### src/rtl/ehl_ahb_decoder_mux.sv
// rtl/ehl_ahb_decoder_mux.sv - AHB-Lite address decoder and slave response multiplexer
`timescale 1ns/1ps
module ehl_ahb_decoder_mux #(
  parameter int                    NSLV = 4,
  parameter logic [32*NSLV-1:0]    BASE = {32'h3000_0000, 32'h2000_0000, 32'h1000_0000, 32'h0000_0000},
  parameter logic [32*NSLV-1:0]    MASK = {NSLV{32'hF000_0000}}
) (
  input  logic                 hclk,
  input  logic                 hresetn,
  input  logic [31:0]          haddr,
  input  logic [1:0]           htrans,
  output logic                 hready,
  output logic [1:0]           hresp,
  output logic [31:0]          hrdata,
  output logic [NSLV-1:0]      hsel_s,
  output logic                 hsel_def,
  input  logic [NSLV-1:0]      hready_s,
  input  logic [2*NSLV-1:0]    hresp_s,
  input  logic [32*NSLV-1:0]   hrdata_s,
  input  logic                 hready_d,
  input  logic [1:0]           hresp_d,
  input  logic [31:0]          hrdata_d,
  input  logic                 err_clr,
  output logic [31:0]          err_addr,
  output logic [7:0]           err_cnt
);

  localparam int IW = (NSLV > 1) ? $clog2(NSLV) : 1;

  // Data-phase target: no transfer, one of the mapped slaves, or the default slave.
  typedef enum logic [1:0] {D_NONE, D_SLV, D_DEF} dkind_t;

  dkind_t          dkind;
  logic [IW-1:0]   didx;
  logic            hit;
  logic [IW-1:0]   hit_idx;
  logic            capture;
  logic            unused_htrans;

  // Only htrans[1] distinguishes active transfers from IDLE/BUSY here.
  assign unused_htrans = htrans[0];

  // Address decode; scanning from the top down lets the lowest matching index win.
  always_comb begin
    hit     = 1'b0;
    hit_idx = '0;
    hsel_s  = '0;
    for (int i = NSLV - 1; i >= 0; i--) begin
      if ((haddr & MASK[32*i +: 32]) == BASE[32*i +: 32]) begin
        hit       = 1'b1;
        hit_idx   = IW'(i);
        hsel_s    = '0;
        hsel_s[i] = 1'b1;
      end
    end
    hsel_def = ~hit;
  end

  // Register the decoded target for the data phase; wait states hold it.
  always_ff @(posedge hclk or negedge hresetn) begin
    if (!hresetn) begin
      dkind <= D_NONE;
      didx  <= '0;
    end else if (hready) begin
      if (!htrans[1]) begin
        dkind <= D_NONE;
        didx  <= '0;
      end else if (hit) begin
        dkind <= D_SLV;
        didx  <= hit_idx;
      end else begin
        dkind <= D_DEF;
        didx  <= '0;
      end
    end
  end

  // Response mux from the registered target; zero added latency from slave to master.
  always_comb begin
    hready = 1'b1;
    hresp  = 2'b00;
    hrdata = 32'h0;
    case (dkind)
      D_SLV: begin
        hready = hready_s[didx];
        hresp  = hresp_s[2*int'(didx) +: 2];
        hrdata = hrdata_s[32*int'(didx) +: 32];
      end
      D_DEF: begin
        hready = hready_d;
        hresp  = hresp_d;
        hrdata = hrdata_d;
      end
      default: begin
        hready = 1'b1;
        hresp  = 2'b00;
        hrdata = 32'h0;
      end
    endcase
  end

  assign capture = hready & hsel_def & htrans[1];

  // Record unmapped accesses; a clear coinciding with a capture counts that capture.
  always_ff @(posedge hclk or negedge hresetn) begin
    if (!hresetn) begin
      err_addr <= 32'h0;
      err_cnt  <= 8'h00;
    end else if (capture) begin
      err_addr <= haddr;
      if (err_clr) begin
        err_cnt <= 8'h01;
      end else if (err_cnt != 8'hFF) begin
        err_cnt <= err_cnt + 8'h01;
      end
    end else if (err_clr) begin
      err_cnt <= 8'h00;
    end
  end

endmodule

### config.mk
export PLATFORM = asap7
export DESIGN_NAME = ehl_ahb_decoder_mux
export DESIGN_NICKNAME = d
export VERILOG_FILES = /design/src/rtl/ehl_ahb_decoder_mux.sv
export SDC_FILE = /design/constraint.sdc
export NUM_CORES = 1
export LEC_CHECK = 0
export BUFFER_PORTS_ARGS = -buffer_cell BUFx2_ASAP7_75t_R
export CAP_MARGIN = 20
export CORE_UTILIZATION = 40
export CORNER = BC
export DETAILED_ROUTE_END_ITERATION = 12
export PLACE_DENSITY_LB_ADDON = 0.08
export REMOVE_ABC_BUFFERS = 1
export SLEW_MARGIN = 20
export SYNTH_ARGS = -nofsm -noshare
export SYNTH_HDL_FRONTEND = slang
export SYNTH_SLANG_ARGS = --single-unit
export TNS_END_PERCENT = 1
### constraint.sdc
# times in ps, capacitances in fF
create_clock -name hclk -period 431 [get_ports hclk]
set_clock_uncertainty 15 [all_clocks]
set_input_delay 43.1 -clock hclk [delete_from_list [all_inputs] [get_ports hclk]]
set_output_delay 43.1 -clock hclk [all_outputs]
set_load 0.5 [all_outputs]
**After elaboration in Yosys (flattened, before gate mapping)**

Cells that the tools add are included.

- Bits of input ports: 212
- Register bits after elaboration: 44

- $lt $le $gt $ge: 1
- Bitwise gates (word level): 3
- Shift operators: 2
- Add/subtract/negate cells: 1
- Muxes and demuxes: 25
- Equality and inequality tests: 6
- Reduce and logical (&&, ||, !) cells: 4

Operator list:

| operator | number |
|---|---|
| $shiftx 128x8->32 | 1 |
| $pmux 32 s2 | 1 |
| $logic_not 32->1 | 1 |
| $mux 8 | 4 |
| $mux 2 | 8 |
| $mux 4 | 4 |
| $add 8x1->8 const B | 1 |
| $eq 4x2->1 const B | 2 |
| $ne 8x8->1 const B | 1 |
| $shiftx 8x4->2 | 1 |
| $mux 1 | 5 |
| $eq 4x1->1 const B | 1 |
| $pmux 2 s2 | 1 |
| $reduce_bool 2->1 | 2 |
| $lt 2x3->1 const B | 1 |
| $and 1x1->1 | 2 |
| $bmux 1 s2 | 1 |
| $eq 2x1->1 const B | 1 |
| $eq 2x2->1 const B | 1 |
| $pmux 1 s2 | 1 |
| $reduce_and 2->1 | 1 |
| $not 1->1 | 1 |

**Logic depth before layout (Yosys ltp)**

Gate-level depths: netlist of the first run.

- Depth after elaboration: 10
- Depth in mapped cells: 9

**Worst setup path after synthesis of the first run**

Ideal clock, no wire load.

- Kind: register -> output
- From: register didx[0]
- To: output port hrdata[11]
- Stages on the path, launching flop included: 7
- Slack: 205.0 ps
- Arrival: 167.9 ps
- Path through: DFFASRHQNx1 -> BUFx2 -> BUFx2 -> AND2x2 -> AO21x1 -> OA21x2 -> AO22x1

- Word-level cells in the longest chain between the ends: 2

RTL lines:

| element | line | RTL |
|---|---|---|
| start, declared | 34 | `logic [IW-1:0] didx;` |
| start signal, assigned | 70 | `didx <= hit_idx;` |
| $shiftx 128x8->32 | 87 | `hrdata = hrdata_s[32*int'(didx) +: 32];` |
| $pmux 32 s2 | 83 | `case (dkind)` |
| end, declared | 14 | `output logic [31:0] hrdata,` |

No other way between the ends.

**Final worst setup path of the first run**

- From: register didx[0]
- To: output port hrdata[31]

The elaborated chain is that of the path after synthesis.

==> reports/metrics.csv, run 1 <==
metric,value,unit
synth_seq_cells,44,
num_io_pins,292,
worst-setup-path-type,reg2out,
fin_area,82.49,µm²
grt_overflow,0,
h-tree-depth,2,
timing.fmax,3095,MHz
crit_required,373,ps
drive_gt1_share,62.83,%
cts-root-buf,BUFx4,
io_buffer_count,290,
syn_avg_cell_area,0.1166,µm²
fin_nets,1037,
drtIter0Drc,105,
slew_headroom,49.99,%
synth_cell_types,29,
wl_m4,253,µm
dp_hpwl,1454,µm
layout_commonest_cell,BUFx2,
grt_pass1_wl,2828,µm
slew_viol_final,0,
die_area,194.0,µm²
hold-path-endpoint,err_cnt[7],
die_w,13.93,µm
cp.arrival,265,ps
drc,0,
drv_cap,0,
final_cell_mix,"321 x BUFx2, 73 x AND2x2, 72 x AO21x1",
min_from,err_clr,
synth_cells,488,
postRouteAntennaNets,0,
insertion_delay,43,ps
synthTopCellsByArea,"DFFASRHQNx1 29%, OA21x2 11%, AND2x2 11%",
placedInstanceArea,79.46,µm²
dr.pass1.iters,4,
grtUsagem3,20.27,%
cts_resized,0,
setup_viol_count_final,0,
chipHeight,13.93,µm
yosysSeqAreaShare,29.31,%
reg2reg_slack,108,ps
detail_route.wl_per_cell,2.063,µm
start_kind,flop,
multi_input_area,34.63,µm²
synth_area,56.91,µm²
rsz0062_at_grt,no,
start_util,41.26,%
post-route-min-period,323.1,ps
setup_ws,107.9,ps
vias_per_cell,6.489,
place_inst,873,
run_status,finished clean,
fin_cells,912,
grt_start_max_net_pins,70,
numCtsBuffers,5,
grt_pass1_vias,5708,
yosys_warnings,1,
min_path_type,in2reg,
power_density,7891,nW/µm²
fin_crit_sh,74.96,%
worst_slew_pin_slew,160.0,ps
post-place-ws,127.0,ps
synth_top_area_share,29.31,%
row_count,43,
totalPowerFinal,650.9,µW
num_antenna_cells,0,
reg2reg_to,err_addr[16],
core,137.9,µm²
num_vias,5918,
synth_top_area_cell,DFFASRHQNx1,
clock_path_buffers,2,
grt_util_all_layers,11.35,%
wl_m3,787,µm
clk_pin_slew,20,ps
cts_sinks,44,
use_m2,24.42,%
gp_congestion,0.6147,
area_delta_synth_final,44.96,%
total_leakage_power,0.04841,µW
fillers,813,
min_path_cells,3,
m4_usage,5.109,%
regArea,16.68,µm²
reg2regPathDepth,7,
m2Wirelength,655,µm
grt.busiest_layer,M2,
cp-end-kind,primary output,
worstPathMaxFanout,69,
hold_violations,0,
worstReg2RegStart,didx[1],
tritoncts,built,
vdd_drop_max,2.788,mV
wirelength,1881,µm
==> Yosys cell counts <==
master       number
DFFASRHQNx1      44
OA211x2           3
OR3x1             6
INVx2             1
AOI21x1           2
AND2x2           73
OR4x1             4
NOR2x1            6
INVx3             1
NOR3x1            2
BUFx2            27
OR2x2            35
INVx1            46
NOR3x2            1
OR4x2             1
BUFx3             5
OR3x2             2
AO221x1           1
OA21x2           64
AO32x1            2
OAI21x1           7
NAND2x1          29
TIEHIx1           1
OR5x1             1
AO22x1           35
AO21x1           72
AND3x2            3
AND3x1            7
BUFx6f            7
==> logic make-up (layout without fill, tap and decap cells) <==
logic type | after synthesis | in the layout | share of synthesized area [%]
other | 1 | 44 | 0.07686
and+or+nand+nor | 170 | 170 | 27.08
buffers and inverters | 87 | 382 | 9.787
DFF | 44 | 44 | 29.31
AOI/OAI and AO/OA | 186 | 186 | 33.74
==> layer usage <==
metal	part of all wire [%]	up-vias
M4	13	162
M3	42	503
M5	9.7	2
M6	0.11	0
M1	-	2268
M2	35	2983
M7	0	-
==> final cells by class <==
cell class | count | area share [%]
clock inverters | 3 | 0.3181
flip-flops and latches | 44 | 20.22
well taps | 86 | 3.040
tie cells | 44 | 2.333
repair buffers | 326 | 28.90
inverters | 48 | 2.598
clock buffers | 5 | 0.6186
multi-input cells | 356 | 41.98
==> critical path, stage by stage (launching register included) <==
cell and delay (ps):
DFFASRHQNx1 58, INVx2 9, BUFx3 41, AO21x1 36, OA21x2 17, AO22x1 18
BUFx2 14
==> flip-flops by register name, summed over array words and instances, names as in the netlist <==
| name | count |
|---|---|
| err_addr | 32 |
| err_cnt | 8 |
| didx | 2 |
| dkind | 2 |
==> timing repair <==
item,4_1_cts,5_1_grt
setup buffers,0,0
hold buffers,30,1
hold endpoints to repair,30,1
==> metrics by stage <==
stage	util, %	hold WS (ps)	TNS (ps)
floorplan	-	11.20	-5600
global placement	57.61	31.36	0
detailed placement	57.61	32.37	0
CTS	59.76	0.3669	0
global route	59.81	1.709	0
finish	59.81	3.207	0
==> how the worst max path moves through the flow <==
stage               startpoint            to  slack, ps  depth (start not counted)
floorplan              didx[0]    err_cnt[2]       -167                          5
global placement       didx[1]  err_addr[26]        134                          7
detailed placement     didx[1]  err_addr[19]        127                          7
CTS                    didx[0]    hrdata[20]        112                          6
global route           didx[0]    hrdata[14]         97                          6
finish                 didx[0]    hrdata[31]        108                          6
==> power by group <==
part	switching, µW	leakage [µW]	internal [µW]
clock	55.8	0.000576	32.6
combinational	155	0.0427	218
sequential	24.1	0.00516	166
No activity file was read; power rests on OpenSTA's default activity.
==> inputs of run 2 (changes only) <==
==> constraint.sdc (replaced) <==
# times in ps, capacitances in fF
create_clock -name hclk -period 335 [get_ports hclk]
set_clock_uncertainty 15 [all_clocks]
set_input_delay 33.5 -clock hclk [delete_from_list [all_inputs] [get_ports hclk]]
set_output_delay 33.5 -clock hclk [all_outputs]
set_load 0.5 [all_outputs]
==> run 2 against run 1 <==
The flow now finishes with violations (hold timing). Die area is the same. Register-to-register slack lost 55 ps. Power grew 30%. Non-clock buffer count grew 33. Setup slack lost 88 ps. Wire length grew 1.6%. First-iteration DRC count grew 18%.
==> reports/metrics.csv, run 2 (synthesized netlist as in run 1, its figures left out) <==
metric,value,unit,change
run_status,"finished, violations left",,
failed_checks,hold timing,,
setup_tns,0,ps,unchanged
grt_pass1_vias,5923,,+3.8%
dr.pass1.iters,5,,+1
totalPowerFinal,848.2,µW,+30%
detail_route.wl_per_cell,2.023,µm,-1.9%
fin_nets,1070,,+3.2%
top_register,err_addr,,
num_vias,5995,,+1.3%
cp_slowest_stage_delay,57,ps,about the same
crit_slowest_cell,DFFASRHQNx1,,
chipHeight,13.93,µm,unchanged
worst-setup-path-type,reg2out,,
h-tree-depth,2,,unchanged
core,137.9,µm²,unchanged
drc,0,,unchanged
cts_sinks,44,,unchanged
rsz0062_at_grt,no,,
die_area,194.0,µm²,unchanged
largest_reg_flops,32,,unchanged
power_density,9989,nW/µm²,+27%
grt_start_max_net_pins,70,,unchanged
holdWs,-2.085,ps,-5.292 ps
cts-root-buf,BUFx4,,
path_cells,"BUFx3, AND2x2, AO21x1, OA21x2, AO22x1, BUFx2",,
insertion_delay,45,ps,+2 ps
row_count,43,,unchanged
cp.arrival,267,ps,+2 ps
cp_top_family,buffers and inverters,,
num_antenna_cells,0,,unchanged
wirelength,1912,µm,+1.6%
worst_slew_pin_slew,154.0,ps,-6.021 ps
clock_path_buffers,2,,unchanged
io_buffer_count,290,,unchanged
reg2regPathDepth,6,,-1
grt_overflow,0,,unchanged
drv_cap,0,,unchanged
layout_commonest_cell,BUFx2,,
slew_headroom,51.87,%,+1.9 points
worstPathMaxFanout,66,,-4.3%
slew_viol_final,0,,unchanged
total_leakage_power,0.04987,µW,+3.0%
vias_per_cell,6.344,,-2.2%
drtIter0Drc,124,,+18%
path_buf_inv,2,,-1
timing.fmax,3171,MHz,
tritoncts,built,,
cp.depth,6,,unchanged
crit_required,287,ps,-86 ps
num_io_pins,292,,unchanged
fin_crit_sh,94.13,%,
clk_pin_slew,21,ps,about the same
vdd_drop_max,4.202,mV,+51%
start_kind,flop,,
numCtsBuffers,5,,unchanged
die_w,13.93,µm,unchanged
grt_util_all_layers,11.89,%,+0.55 points
post-route-min-period,315.3,ps,
grt_pass1_wl,2954,µm,+4.5%
drive_gt1_share,64.26,%,+1.4 points
dp_hpwl,1456,µm,+0.11%
min_path_type,in2async,,
cp-end-kind,primary output,,
postRouteAntennaNets,0,,unchanged
area_delta_synth_final,49.22,%,
start_util,41.26,%,unchanged
final_cell_mix,"353 x BUFx2, 73 x AND2x2, 72 x AO21x1",,
gp_congestion,0.6041,,-1.7%
hold_violations,2,,+2
setup_viol_count_final,0,,unchanged
top_regs,"err_addr: 32 flops, err_cnt: 8 flops",,
## run 2: where the power goes
group,switching [µW],internal [µW]
Sequential,33.0,214
Clock,72.9,42.0
Combinational,198,288
## run 2: what timing repair did
| action | 4_1_cts | 5_1_grt |
|---|---|---|
| endpoints found under the hold margin | 35 | 0 |
| hold buffers | 63 | 0 |
| gates resized for setup | 0 | 0 |
| setup buffers | 0 | 0 |
| endpoints found under the setup margin | 0 | 0 |
## run 2: per-stage QoR
stage	utilization, %	instance area [µm²]	std cells	hold WS, ps	setup WS [ps]
3_5_place_dp	57.67	79.55	874	30.53	59.18
6_report	61.56	84.91	945	-2.085	19.68
3_3_place_gp	57.67	79.55	874	29.21	62.56
5_1_grt	61.56	84.91	945	0.9599	10.25
2_1_floorplan	-	55.36	492	1.597	-262.8
4_1_cts	61.56	84.91	945	1.334	24.71
## run 2: cell type report
cell class              count  area (µm²)
flip-flops and latches     44       16.68
inverters                  48       2.143
clock inverters             3      0.2624
tie cells                  44       1.925
clock buffers               5      0.5103
repair buffers            359       26.26
multi-input cells         356       34.63
fillers                   755       53.01
well taps                  86       2.508
## run 2: worst register-to-register path, stage delays in order, from the launching register on
cell	delay (ps)
DFFASRHQNx1	75
OR2x2	30
OAI21x1	9
AO221x2	44
BUFx3	46
NAND2x1	33
OA21x2	18
## run 2: final timing paths
check / end / startpoint / slack [ps]
worst max-delay path: hrdata[31] / didx[0] / 20
worst min-delay path: err_addr[21] / hresetn / -2
worst max register to register: err_addr[7] / didx[1] / 53
worst min register to register: err_addr[28] / err_addr[28] / 33
max in group asynchronous: err_cnt[5] / hresetn / 274
min in group hclk: err_addr[29] / haddr[29] / 3
## run 2: metal layers
metal,vias to the layer above,GRT usage (%),wire length (µm)
M2,2983,24.81,641
M6,0,0,0
M1,2334,-,-
M7,-,0,0
M3,509,21.59,815
M5,2,7.213,194
M4,167,5.416,261
